### config.mk
export PLATFORM = ihp-sg13g2
export DESIGN_NAME = param_alu_flat
export DESIGN_NICKNAME = d
export VERILOG_FILES = /design/src/rtl/param_alu_if.sv /design/src/rtl/param_alu.sv /design/src/flat_wrapper.sv
export SDC_FILE = /design/constraint.sdc
export NUM_CORES = 1
export LEC_CHECK = 0
export BUFFER_PORTS_ARGS = -buffer_cell sg13g2_buf_2
export CORE_AREA = 18 18 168 171
export DETAILED_ROUTE_END_ITERATION = 10
export DIE_AREA = 0 0 186 189
export HOLD_SLACK_MARGIN = 0.15
export PLACE_DENSITY_LB_ADDON = 0.08
export SYNTH_ARGS = -nofsm -noshare
export SYNTH_HDL_FRONTEND = slang
export SYNTH_SLANG_ARGS = --single-unit
### constraint.sdc
create_clock -name clk -period 3 [get_ports clk]
set_clock_uncertainty 0.1 [all_clocks]
set_input_delay 0.15 -clock clk [delete_from_list [all_inputs] [get_ports clk]]
set_output_delay 0.15 -clock clk [all_outputs]
set_load 0.01 [all_outputs]
### src/rtl/param_alu_if.sv
// Request/response bundle for param_alu. PARAM_ALU_STATUS_EN adds the zero/neg status outputs.
interface param_alu_if #(
  parameter int WIDTH = 8
);
  logic                 start;
  logic [2:0]           op;
  logic [WIDTH-1:0]     A;
  logic [WIDTH-1:0]     B;
  logic                 busy;
  logic                 done;
  logic                 err;
  logic [2*WIDTH-1:0]   result;
`ifdef PARAM_ALU_STATUS_EN
  logic                 zero;
  logic                 neg;

  modport slave  (input  start, op, A, B, output busy, done, err, result, zero, neg);
  modport master (output start, op, A, B, input  busy, done, err, result, zero, neg);
`else
  modport slave  (input  start, op, A, B, output busy, done, err, result);
  modport master (output start, op, A, B, input  busy, done, err, result);
`endif
endinterface

### src/rtl/param_alu.sv
// Parametrised ALU: single-cycle add/sub/and/xor, multiply over MUL_STAGES cycles.
// Optional zero/neg status outputs under PARAM_ALU_STATUS_EN.
module param_alu #(
  parameter int WIDTH      = 8,
  parameter int MUL_STAGES = 3
) (
  input  logic        clk,
  input  logic        reset_n,
  param_alu_if.slave  bus
);
  localparam int RW = 2 * WIDTH;
  localparam int CW = $clog2(MUL_STAGES + 1);

  localparam logic [0:0] S_IDLE    = 1'b0;
  localparam logic [0:0] S_MUL_RUN = 1'b1;

  localparam logic [2:0] OP_NOP = 3'b000;
  localparam logic [2:0] OP_ADD = 3'b001;
  localparam logic [2:0] OP_AND = 3'b010;
  localparam logic [2:0] OP_XOR = 3'b011;
  localparam logic [2:0] OP_MUL = 3'b100;
  localparam logic [2:0] OP_SUB = 3'b101;

  logic [0:0]    r_state;
  logic [CW-1:0] r_cnt;
  logic          r_done;
  logic          r_err;
  logic [RW-1:0] r_result;

  logic [RW-1:0] w_a;
  logic [RW-1:0] w_b;
  logic [RW-1:0] w_prod;
  logic [RW-1:0] w_res;
  logic [RW-1:0] w_mul_out;
  logic          w_acc;
  logic          w_ill;
  logic          w_multi;

  assign w_a     = {{WIDTH{1'b0}}, bus.A};
  assign w_b     = {{WIDTH{1'b0}}, bus.B};
  assign w_prod  = w_a * w_b;
  assign w_acc   = bus.start && (r_state == S_IDLE) && (bus.op != OP_NOP);
  assign w_ill   = (bus.op[2:1] == 2'b11);
  // A one-stage multiply completes like any other single-cycle op.
  assign w_multi = (bus.op == OP_MUL) && (MUL_STAGES > 1);

  always_comb begin
    w_res = '0;
    case (bus.op)
      OP_ADD:  w_res = w_a + w_b;
      OP_AND:  w_res = w_a & w_b;
      OP_XOR:  w_res = w_a ^ w_b;
      OP_MUL:  w_res = w_prod;
      OP_SUB:  w_res = w_a - w_b;
      default: w_res = '0;
    endcase
  end

  // Product pipeline: stage k holds the product k cycles after accept.
  generate
    if (MUL_STAGES > 1) begin : g_pipe
      logic [MUL_STAGES-2:0][RW-1:0] r_pipe;
      always_ff @(posedge clk) begin
        if (!reset_n) begin
          r_pipe <= '0;
        end else begin
          if (w_acc && w_multi) r_pipe[0] <= w_prod;
          for (int i = 1; i < MUL_STAGES - 1; i++) r_pipe[i] <= r_pipe[i-1];
        end
      end
      assign w_mul_out = r_pipe[MUL_STAGES-2];
    end else begin : g_nopipe
      assign w_mul_out = w_prod;
    end
  endgenerate

  always_ff @(posedge clk) begin
    if (!reset_n) begin
      r_state  <= S_IDLE;
      r_cnt    <= '0;
      r_done   <= 1'b0;
      r_err    <= 1'b0;
      r_result <= '0;
    end else begin
      r_done <= 1'b0;
      r_err  <= 1'b0;
      case (r_state)
        S_IDLE: begin
          if (w_acc) begin
            if (w_multi) begin
              r_state <= S_MUL_RUN;
              r_cnt   <= CW'(MUL_STAGES - 1);
            end else begin
              r_done   <= 1'b1;
              r_err    <= w_ill;
              r_result <= w_res;
            end
          end
        end
        S_MUL_RUN: begin
          r_cnt <= r_cnt - 1'b1;
          if (r_cnt == CW'(1)) begin
            r_state  <= S_IDLE;
            r_done   <= 1'b1;
            r_result <= w_mul_out;
          end
        end
        default: r_state <= S_IDLE;
      endcase
    end
  end

  assign bus.busy   = (r_state == S_MUL_RUN);
  assign bus.done   = r_done;
  assign bus.err    = r_err;
  assign bus.result = r_result;

`ifdef PARAM_ALU_STATUS_EN
  logic r_zero;
  logic r_neg;

  // Status tracks the value written to result in the same cycle.
  always_ff @(posedge clk) begin
    if (!reset_n) begin
      r_zero <= 1'b0;
      r_neg  <= 1'b0;
    end else if (r_state == S_IDLE) begin
      if (w_acc && !w_multi) begin
        r_zero <= (w_res == '0);
        r_neg  <= (bus.op == OP_SUB) && w_res[RW-1];
      end
    end else if (r_cnt == CW'(1)) begin
      r_zero <= (w_mul_out == '0);
      r_neg  <= 1'b0;
    end
  end

  assign bus.zero = r_zero;
  assign bus.neg  = r_neg;
`endif
endmodule

### src/flat_wrapper.sv
// flat-port wrapper written by rule: the top's interface ports become plain ports
module param_alu_flat 
#(
  parameter int WIDTH      = 8,
  parameter int MUL_STAGES = 3
)
  (clk, reset_n, bus_start, bus_op, bus_A, bus_B, bus_busy, bus_done, bus_err, bus_result);
  param_alu_if #(.WIDTH(WIDTH)) bus_i ();
  input  logic clk;
  input  logic reset_n;
  input wire logic [$bits(bus_i.start)-1:0] bus_start;
  input wire logic [$bits(bus_i.op)-1:0] bus_op;
  input wire logic [$bits(bus_i.A)-1:0] bus_A;
  input wire logic [$bits(bus_i.B)-1:0] bus_B;
  output wire logic [$bits(bus_i.busy)-1:0] bus_busy;
  output wire logic [$bits(bus_i.done)-1:0] bus_done;
  output wire logic [$bits(bus_i.err)-1:0] bus_err;
  output wire logic [$bits(bus_i.result)-1:0] bus_result;
  assign bus_i.start = bus_start;
  assign bus_i.op = bus_op;
  assign bus_i.A = bus_A;
  assign bus_i.B = bus_B;
  assign bus_busy = bus_i.busy;
  assign bus_done = bus_i.done;
  assign bus_err = bus_i.err;
  assign bus_result = bus_i.result;
  param_alu #(.WIDTH(WIDTH), .MUL_STAGES(MUL_STAGES)) u_core (.clk(clk), .reset_n(reset_n), .bus(bus_i));
endmodule
==> results of run 1 <==
-- power breakdown --
| group | internal [uW] | switching (uW) | total (uW) |
|---|---|---|---|
| Sequential | 1000 | 10.0 | 1010 |
| Clock | 224 | 165 | 389 |
| Combinational | 366 | 510 | 876 |
| Total | 1590 | 685 | 2280 |
-- stage by stage --
| stage | util, % | std cells | hold slack (ns) |
|---|---|---|---|
| floorplan | - | 875 | 0.1537 |
| global placement | 47.68 | 919 | 0.1613 |
| detailed placement | 47.68 | 919 | 0.1627 |
| CTS | 48.90 | 934 | 0.1701 |
| global route | 49.09 | 939 | 0.1800 |
| finish | 49.09 | 939 | 0.1691 |
-- kinds of logic after synthesis --
kind of cell    Yosys count  share of synthesized area, %
simple gates            348                         28.46
compound gates          210                         19.75
xor+xnor                109                         15.18
buf+inv                  94                         10.24
flops                    53                         24.91
mux                       8                         1.393
other cells               1                       0.06963
-- registers in the layout, summed over array words and instances, names as in the netlist --
name	count
u_core.bus.err	1
u_core.r_cnt	2
u_core.w_mul_out	16
u_core.bus.busy	1
u_core.g_pipe.r_pipe	16
u_core.bus.result	16
u_core.bus.done	1
-- worst max-delay path, cell delays in order --
cell and delay, ns:
buf_2 0.11, buf_2 0.14, nand2_1 0.12, xor2_1 0.16
xor2_1 0.23, a21oi_1 0.12, nor4_1 0.20, xor2_1 0.24
a21oi_1 0.11, or2_1 0.16, a221oi_1 0.15, or3_1 0.16
a21o_1 0.14, mux2_1 0.16, a221oi_1 0.10, xnor2_1 0.09
o21ai_1 0.10, and2_1 0.10
-- path summary, 6_finish.rpt --
| check | depth (start not counted) | startpoint | end |
|---|---|---|---|
| min | 1 | u_core.g_pipe.r_pipe[9]$_SDFFE_PN0P_ | u_core.w_mul_out[9]$_SDFF_PN0_ |
| max | 18 | bus_A[1] | u_core.g_pipe.r_pipe[13]$_SDFFE_PN0P_ |
| min reg2reg | 1 | u_core.g_pipe.r_pipe[9]$_SDFFE_PN0P_ | u_core.w_mul_out[9]$_SDFF_PN0_ |
| max reg2reg | 8 | u_core.bus.busy$_SDFF_PN0_ | u_core.bus.result[9]$_SDFFE_PN0P_ |
-- cells in the final DEF, fill, tap and decap left out, types with 5 or more instances in the layout --
master    count
nand2b_1     13
xor2_1       33
a22oi_1      19
nand2_2       5
tiehi        53
buf_8         9
a21o_1       15
buf_1        72
dfrbpq_1     53
or2_1        10
mux2_1        8
nor3_1       16
nor2_1       64
nor2b_1      19
nor4_1        5
o21ai_1      92
inv_1        26
a21oi_1      71
a221oi_1     10
xnor2_1      76
nand3_1      17
and2_1       42
nand3b_1      6
nand4_1      15
nand2_1     120
buf_2        45
-- per-layer routing --
metal / vias to the layer above / part of all wire, % / track usage (%)
Metal1: 2975 / - / -
Metal3: 95 / 44 / 11.68
Metal2: 2407 / 54 / 18.96
Metal4: 2 / 2.4 / 0.01244
Metal5: - / 0.041 / 0
-- area by class of cell --
cell class              count  area [um2]  share of cell area [%]
multi-input cells         675        6759                   60.80
clock buffers               9       212.3                   1.910
clock inverters             3       16.33                  0.1469
repair buffers            123        1023                   9.205
tie cells                  53       384.7                   3.460
inverters                  23       125.2                   1.126
flip-flops and latches     53        2596                   23.36
-- timing repair --
item,in CTS,in global routing
setup endpoints to repair,0,3
endpoints found under the hold margin,5,0
setup buffers,0,5
hold buffers,3,0
gates resized for setup,0,2
==> impl_metrics.csv, run 1 <==
group,metric,value,unit
cts,cts_buffers,9,
logic_synthesis,synth_area_leader_cell,"dfrbpq_1",
critical_path,startpoint_type,"primary input",
critical_path,crit_path_max_fanout,8,
pwr,leakagePower,0.7518,uW
sta,rsz0062_at_grt,"false",
finish,fillers,1440,
sta,final_hold_viol_count,0,
finish,diodes,0,
cts,htree_num_levels,3,
place,post-place-ws,0.01927,ns
logic_synthesis,ys_ff_latch,53,
sta,fin_crit_sh,92.32,%
critical_path,arrival,2.73,ns
sta,drv_slew,0,
logic_synthesis,synth_warnings,1,
finish,final_cell_area,11120,um2
route,metal2_length,10500,um
place,globalplace.congestion,0.4822,
place,port_buffers,40,
route,firstDrtPassIters,4,
sta,worst_pin_slew,0.3603,ns
cts,clock_path_buffers,2,
grt,grt_overflow,0,
pwr,ir_worst_vdd,0.003597,V
flow_run,maxCapViolCount,0,
die,die_h,189,um
place,placed_area,10800,um2
logic_synthesis,yosysMostFrequentCell,"nand2_1",
route,drt_iter0_markers,335,
finish,drive_gt1_share,7.242,%
sta,setup_slack,0.2305,ns
route,drc,0,
die,coreArea,22640,um2
logic_synthesis,synthCells,823,
route,ant_nets,0,
route,routed-wl-metal3,8508,um
cts,cts_sinks,53,
critical_path,crit_required,2.96,ns
sta,fmax,0.3611,GHz
sta,max-slew-margin-rel,85.63,%
die,die_w,186,um
pwr,power,2277,uW
finish,area_delta_synth_final,6.649,%
die,row_count,40,
logic_synthesis,synth_area_per_cell,12.67,um2
cts,cts_tree,"built",
die,boundaryPins,41,
cts,cts_root_buf,"buf_8",
cts,clk-insertion-delay-late,0.18,ns
logic_synthesis,syn-cell-area,10420,um2
critical_path,endpoint_kind,"register",
finish,final_nets,960,
logic_synthesis,ys_seq_area_share,24.91,%
grt,grt_max_degree,9,
sta,drv_fanout,0,
logic_synthesis,synthTopCellsByCount,"nand2_1 (120), o21ai_1 (92), xnor2_1 (76)",
pwr,power_density,204.9,nW/um2
route,wl_metal4,459,um
sta,fin_crit,2.770,ns
route,num_vias,5479,
die,initial_core_util,46.03,%
grt,track_usage,7.498,%
logic_synthesis,synth_top_area_share,24.91,%
logic_synthesis,synthTopCellsByArea,"dfrbpq_1 (25%), xnor2_1 (11%), nand2_1 (8.4%)",
logic_synthesis,ys_types,36,
die,dieArea,35150,um2
die,nWellTaps,0,
sta,setup_viol,0,
min_path,hp-class,"register to register",
run_status,outcome,"finished, final reports clean",
route,wl,19480,um
cts,path_clk_slew,0.03,ns
route,wl_per_cell,20.75,um
route,vias_per_cell,5.835,
grt,antenna_found_initial,0,
sta,fin_tns_setup,0,ns
critical_path,crit_type,"primary input to register",
logic_synthesis,ys.flop_type,"dfrbpq_1",
grt,grt_pass1_vias,5463,
place,dp_hpwl,16150,um
grt,grt_pass1_wl,32170,um
critical_path,r2r_slack,1.32,ns
Note: power is estimated with default switching activity, not from simulation.
==> run 2: changes to the inputs <==
--- a/config.mk
+++ b/config.mk
@@ -12,4 +12,5 @@
 export HOLD_SLACK_MARGIN = 0.15
 export PLACE_DENSITY_LB_ADDON = 0.08
+export SKIP_CTS_REPAIR_TIMING = 1
 export SYNTH_ARGS = -nofsm -noshare
 export SYNTH_HDL_FRONTEND = slang
==> constraint.sdc (replaced) <==
create_clock -name clk -period 2.3 [get_ports clk]
set_clock_uncertainty 0.1 [all_clocks]
set_input_delay 0.115 -clock clk [delete_from_list [all_inputs] [get_ports clk]]
set_output_delay 0.115 -clock clk [all_outputs]
set_load 0.05 [all_outputs]
==> impl_metrics.csv, run 2 (synthesis gave the netlist of run 1 again) <==
group,metric,value,unit
finish,diodes,0,
grt,grt_pass1_vias,6003,
cts,clock_path_buffers,2,
pwr,comb_power_share,46.4,%
die,nWellTaps,0,
critical_path,crit_type,"primary input to register",
pwr,intPower,2355,uW
finish,fillers,1324,
cts,cts_buffers,9,
sta,fin_crit_sh,105.6,%
critical_path,r2r_slack,0.88,ns
grt,grt_pass1_wl,34390,um
sta,max-slew-margin-rel,87.53,%
sta,worst_pin_slew,0.3126,ns
cts,clk-insertion-delay-late,0.18,ns
grt,grt_overflow,0,
critical_path,crit_slowest_cell,"xor2_1",
route,wl_per_cell,18.86,um
route,num_vias,6249,
die,dieArea,35150,um2
min_path,holdPathEnd,"u_core.w_mul_out[0]$_SDFF_PN0_",
sta,fin_crit,2.428,ns
critical_path,cp_common_cell,"xor2_1",
route,ant_nets,0,
pwr,clkPwrFrac,14.8,%
route,drt_iter0_markers,386,
min_path,min_from,"u_core.g_pipe.r_pipe[0]$_SDFFE_PN0P_",
route,firstDrtPassIters,4,
sta,drv_slew,0,
route,drc,0,
pwr,ir_worst_vdd,0.02090,V
die,die_w,186,um
die,initial_core_util,46.03,%
place,dp_hpwl,17570,um
sta,fmax,0.4118,GHz
finish,final_common_cell,"buf_1",
route,wl,21900,um
sta,rsz0062_at_grt,"true",
critical_path,max_stage_delay,0.22,ns
sta,setup_viol,6,
sta,fin_tns_setup,-0.4365,ns
flow_run,maxCapViolCount,0,
pwr,power_density,250.5,nW/um2
grt,grt_max_degree,9,
critical_path,path_cells,"buf_8 > nand2_2 > xor2_1 > xor2_1 > a21oi_2 > nor4_2 > xor2_1 > o21ai_1 > buf_1 > a21o_1 > a221oi_1 > or3_1 > a21o_1 > mux2_1 > a221oi_1 > xnor2_1 > o21ai_1 > and2_1",
finish,utilization,60.08,%
min_path,hp-class,"register to register",
grt,antenna_found_initial,0,
pwr,switchingPower,1052,uW
finish,seq_area,2596,um2
critical_path,worst-path-buf-inv,2,
run_status,outcome,"finished with violations",
run_status,violations,"setup timing",
pwr,pwr-share-seq,38.8,%
die,die_h,189,um
critical_path,crit_required,2.26,ns
pwr,swShare,30.87,%
place,post-place-ws,-0.4320,ns
die,row_count,40,
place,port_buffers,40,
cts,cts_sinks,53,
critical_path,worstReg2RegStart,"u_core.bus.busy$_SDFF_PN0_",
critical_path,startpoint_type,"primary input",
finish,mostFrequentLayoutCells,"buf_1 (251), nand2_1 (106), o21ai_1 (92)",
critical_path,critPathTopFamily,"compound AO/OA/AOI/OAI gates",
critical_path,worstRegToRegCells,8,
place,globalplace.congestion,0.4750,
pwr,leakagePower,0.6308,uW
finish,final_nets,1182,
finish,multi_input_area,7024,um2
die,coreArea,22640,um2
grt,track_usage,7.980,%
sta,setup_slack,-0.1285,ns
cts,cts_root_buf,"buf_8",
cts,cts_tree,"built",
die,boundaryPins,41,
cts,path_clk_slew,0.03,ns
finish,drive_gt1_share,13.78,%
route,vias_per_cell,5.382,
critical_path,endpoint_kind,"register",
critical_path,r2r_end,"u_core.bus.result[12]$_SDFFE_PN0P_",
critical_path,crit_path_max_fanout,5,
pwr,power,3408,uW
finish,area_delta_synth_final,30.51,%
min_path,min_path_cells,1,
cts,htree_num_levels,3,
sta,final_hold_viol_count,0,
sta,drv_fanout,0,
critical_path,arrival,2.39,ns
[run 2: cell count changes in the layout (fill, tap and decap cells not counted), moves of 5 or more]
cell / before / now
a21oi_1: 71 / 51
a21oi_2: 3 / 23
buf_1: 72 / 251
buf_16: 0 / 7
buf_2: 45 / 60
buf_8: 9 / 27
nand2_1: 120 / 106
nand2_2: 5 / 19
nor2_1: 64 / 57
nor2_2: 1 / 8
nor3_1: 16 / 11
nor3_2: 0 / 5
[run 2: worst register-to-register path: stages, from the launching register on]
cell and delay (ns):
dfrbpq_1 0.22, nor2b_1 0.13, nand2b_1 0.11, o21ai_1 0.09
buf_1 0.17, buf_1 0.16, buf_1 0.16, o21ai_1 0.08
a21oi_1 0.07
[run 2: layout make-up]
cell class,instances,area share (%)
Clock buffer,9,1.560
Clock inverter,3,0.1200
Inverter,23,0.9202
Multi-Input combinational cell,675,51.63
Sequential cell,53,19.09
Tie cell,53,2.827
Timing Repair Buffer,345,23.86
[run 2: routing by layer]
| metal | vias to the layer above | GRT usage, % | wire length [um] |
|---|---|---|---|
| Metal3 | 140 | 12.06 | 8883 |
| Metal4 | 0 | 0.2862 | 752 |
| Metal5 | - | 0 | 0 |
| Metal1 | 3426 | - | - |
| Metal2 | 2683 | 20.37 | 12260 |
[run 2: worst max path at each step]
stage | cells after the start | endpoint | slack, ns | startpoint
final | 18 | u_core.g_pipe.r_pipe[13]$_SDFFE_PN0P_ | -0.13 | bus_B[7]
after global placement | 20 | u_core.g_pipe.r_pipe[11]$_SDFFE_PN0P_ | -0.38 | bus_A[3]
after CTS | 20 | u_core.g_pipe.r_pipe[11]$_SDFFE_PN0P_ | -0.25 | bus_B[3]
after floorplan | 18 | u_core.g_pipe.r_pipe[13]$_SDFFE_PN0P_ | -0.19 | bus_A[5]
after global routing | 20 | u_core.g_pipe.r_pipe[13]$_SDFFE_PN0P_ | -0.31 | bus_A[2]
after detailed placement | 20 | u_core.g_pipe.r_pipe[11]$_SDFFE_PN0P_ | -0.43 | bus_B[3]
[run 2: metrics by stage]
stage | cell area, um2 | hold slack (ns) | std cells
after detailed placement | 12290 | 0.1634 | 1103
after floorplan | 10920 | 0.1537 | 875
final | 13600 | 0.1677 | 1161
after CTS | 12520 | 0.01923 | 1115
after global placement | 12290 | 0.1606 | 1103
after global routing | 13600 | 0.1774 | 1161
[run 2: power groups by stage]
stage,clock network [uW],registers [uW],logic [uW]
global route,554,1320,1750
global placement,0,1330,1340
finish,504,1320,1580
floorplan,0,1360,947
CTS,521,1320,1380
detailed placement,0,1330,1370
==> run 3: changes to the inputs <==
- CORE_AREA: 18 18 168 171 -> 18 18 157 160
- DIE_AREA: 0 0 186 189 -> 0 0 175 178
- SETUP_SLACK_MARGIN: unset -> 0.02
==> impl_metrics.csv, run 3 (synthesis gave the netlist of run 1 again) <==
group,metric,value,unit
place,globalplace.congestion,0.4898,
critical_path,endpoint_kind,"register",
route,drt_iter0_markers,327,
critical_path,r2r_end,"u_core.bus.result[1]$_SDFFE_PN0P_",
grt,track_usage,8.656,%
cts,clock_path_buffers,2,
grt,grt_overflow,0,
grt,grt_max_degree,9,
critical_path,worstRegToRegCells,8,
cts,cts_tree,"built",
sta,drv_fanout,0,
critical_path,arrival,2.41,ns
pwr,intPower,2325,uW
critical_path,max_stage_delay,0.23,ns
grt,grt_pass1_wl,33000,um
sta,rsz0062_at_grt,"true",
route,wl_per_cell,18.03,um
cts,cts_sinks,53,
finish,stdcell_count,1147,
finish,area_delta_synth_final,27.31,%
die,die_w,175,um
critical_path,startpoint_type,"primary input",
pwr,pwr-share-seq,39.5,%
die,initial_core_util,53.73,%
sta,worst_pin_slew,0.3258,ns
run_status,outcome,"finished with violations",
run_status,violations,"setup timing",
critical_path,r2r_slack,0.71,ns
pwr,clkPwrFrac,14.8,%
die,row_count,37,
flow_run,maxCapViolCount,0,
finish,drive_gt1_share,12.03,%
place,dp_hpwl,16860,um
cts,path_clk_slew,0.03,ns
cts,clk-insertion-delay-late,0.17,ns
critical_path,crit_type,"primary input to register",
route,ant_nets,0,
route,firstDrtPassIters,4,
cts,cts_root_buf,"buf_8",
sta,fmax,0.4057,GHz
cts,cts_buffers,9,
route,wl,20680,um
min_path,holdPathEnd,"u_core.bus.result[5]$_SDFFE_PN0P_",
critical_path,crit_path_max_fanout,5,
pwr,leakagePower,0.4475,uW
die,dieArea,31150,um2
die,boundaryPins,41,
sta,fin_crit,2.465,ns
finish,utilization,68.40,%
finish,fillers,1070,
critical_path,cp_common_cell,"xor2_1",
place,port_buffers,40,
critical_path,crit_slowest_cell,"xor2_1",
route,drc,0,
pwr,switchingPower,1020,uW
finish,final_cell_area,13270,um2
grt,antenna_found_initial,0,
finish,diodes,0,
die,coreArea,19400,um2
place,placed_area,12190,um2
grt,grt_pass1_vias,5904,
critical_path,crit_path_start,"bus_B[5]",
sta,max-slew-margin-rel,87.01,%
critical_path,worst-path-buf-inv,5,
pwr,power_density,252.1,nW/um2
finish,final_nets,1168,
sta,drv_slew,0,
finish,mostFrequentLayoutCells,"buf_1 (243), nand2_1 (111), o21ai_1 (92)",
sta,setup_slack,-0.1646,ns
min_path,hp-class,"primary input to register",
min_path,min_from,"reset_n",
critical_path,critPathTopFamily,"simple AND/OR/NAND/NOR gates",
critical_path,path_cells,"buf_8 > nand2_2 > xor2_1 > buf_1 > xor2_1 > a21oi_2 > nor4_2 > xor2_1 > and3_1 > or2_1 > a221oi_1 > or3_1 > buf_2 > a21oi_2 > buf_1 > buf_2 > xnor2_1 > and2_1 > o21ai_1 > a21oi_1",
pwr,comb_power_share,45.7,%
finish,final_common_cell,"buf_1",
sta,final_hold_viol_count,0,
route,vias_per_cell,5.527,
sta,setup_viol,3,
route,num_vias,6339,
pwr,swShare,30.49,%
critical_path,worstReg2RegStart,"u_core.bus.busy$_SDFF_PN0_",
die,nWellTaps,0,
die,die_h,178,um
pwr,ir_worst_vdd,0.006961,V
sta,fin_crit_sh,107.2,%
place,dp.cells,1101,
finish,seq_area,2596,um2
critical_path,crit_required,2.25,ns
finish,multi_input_area,6938,um2
min_path,min_path_cells,3,
cts,htree_num_levels,3,
[run 3: area by class of cell]
class	instances	area share (%)
clock inverters	3	0.1231
inverters	23	0.9434
multi-input cells	675	52.28
tie cells	53	2.899
repair buffers	331	22.59
clock buffers	9	1.600
flip-flops and latches	53	19.57
[run 3: worst reg2reg max path, stage delays in order (launching register included)]
cell and delay [ns]:
dfrbpq_1 0.21, buf_1 0.17, nor2b_1 0.14, nand2b_1 0.10
o21ai_1 0.15, buf_1 0.21, buf_1 0.15, mux2_1 0.18
and2_1 0.08
[run 3: worst max path at each step]
stage | end | slack (ns) | cells after the start
global placement | u_core.g_pipe.r_pipe[13]$_SDFFE_PN0P_ | -0.33 | 18
global route | u_core.g_pipe.r_pipe[13]$_SDFFE_PN0P_ | -0.38 | 18
finish | u_core.g_pipe.r_pipe[12]$_SDFFE_PN0P_ | -0.16 | 20
detailed placement | u_core.g_pipe.r_pipe[13]$_SDFFE_PN0P_ | -0.38 | 17
floorplan | u_core.g_pipe.r_pipe[13]$_SDFFE_PN0P_ | -0.19 | 18
CTS | u_core.g_pipe.r_pipe[13]$_SDFFE_PN0P_ | -0.19 | 17
[run 3: per-stage QoR]
step | TNS (ns) | worst slack (ns) | hold slack (ns) | total power, uW
final | -0.4189 | -0.1646 | 0.1511 | 3345
after global routing | -1.329 | -0.3788 | 0.1634 | 3548
after CTS | -0.7221 | -0.1897 | 0.04224 | 3188
after floorplan | -0.3788 | -0.1926 | 0.1537 | 2309
after global placement | -2.061 | -0.3305 | 0.1597 | 2649
after detailed placement | -2.937 | -0.3783 | 0.1626 | 2686
[run 3: power by group through the flow]
stage | Clock, uW | Combinational, uW | Sequential (uW)
floorplan | 0 | 947 | 1360
global placement | 0 | 1320 | 1330
detailed placement | 0 | 1350 | 1330
CTS | 511 | 1360 | 1320
global route | 538 | 1690 | 1320
finish | 496 | 1530 | 1320
[run 3: per-layer routing]
layer | GRT usage [%] | wire length [um] | vias to the layer above
Metal5 | 0 | 3 | -
Metal4 | 0 | 1119 | 2
Metal3 | 12.85 | 8385 | 188
Metal2 | 23.11 | 11170 | 2740
Metal1 | - | - | 3409
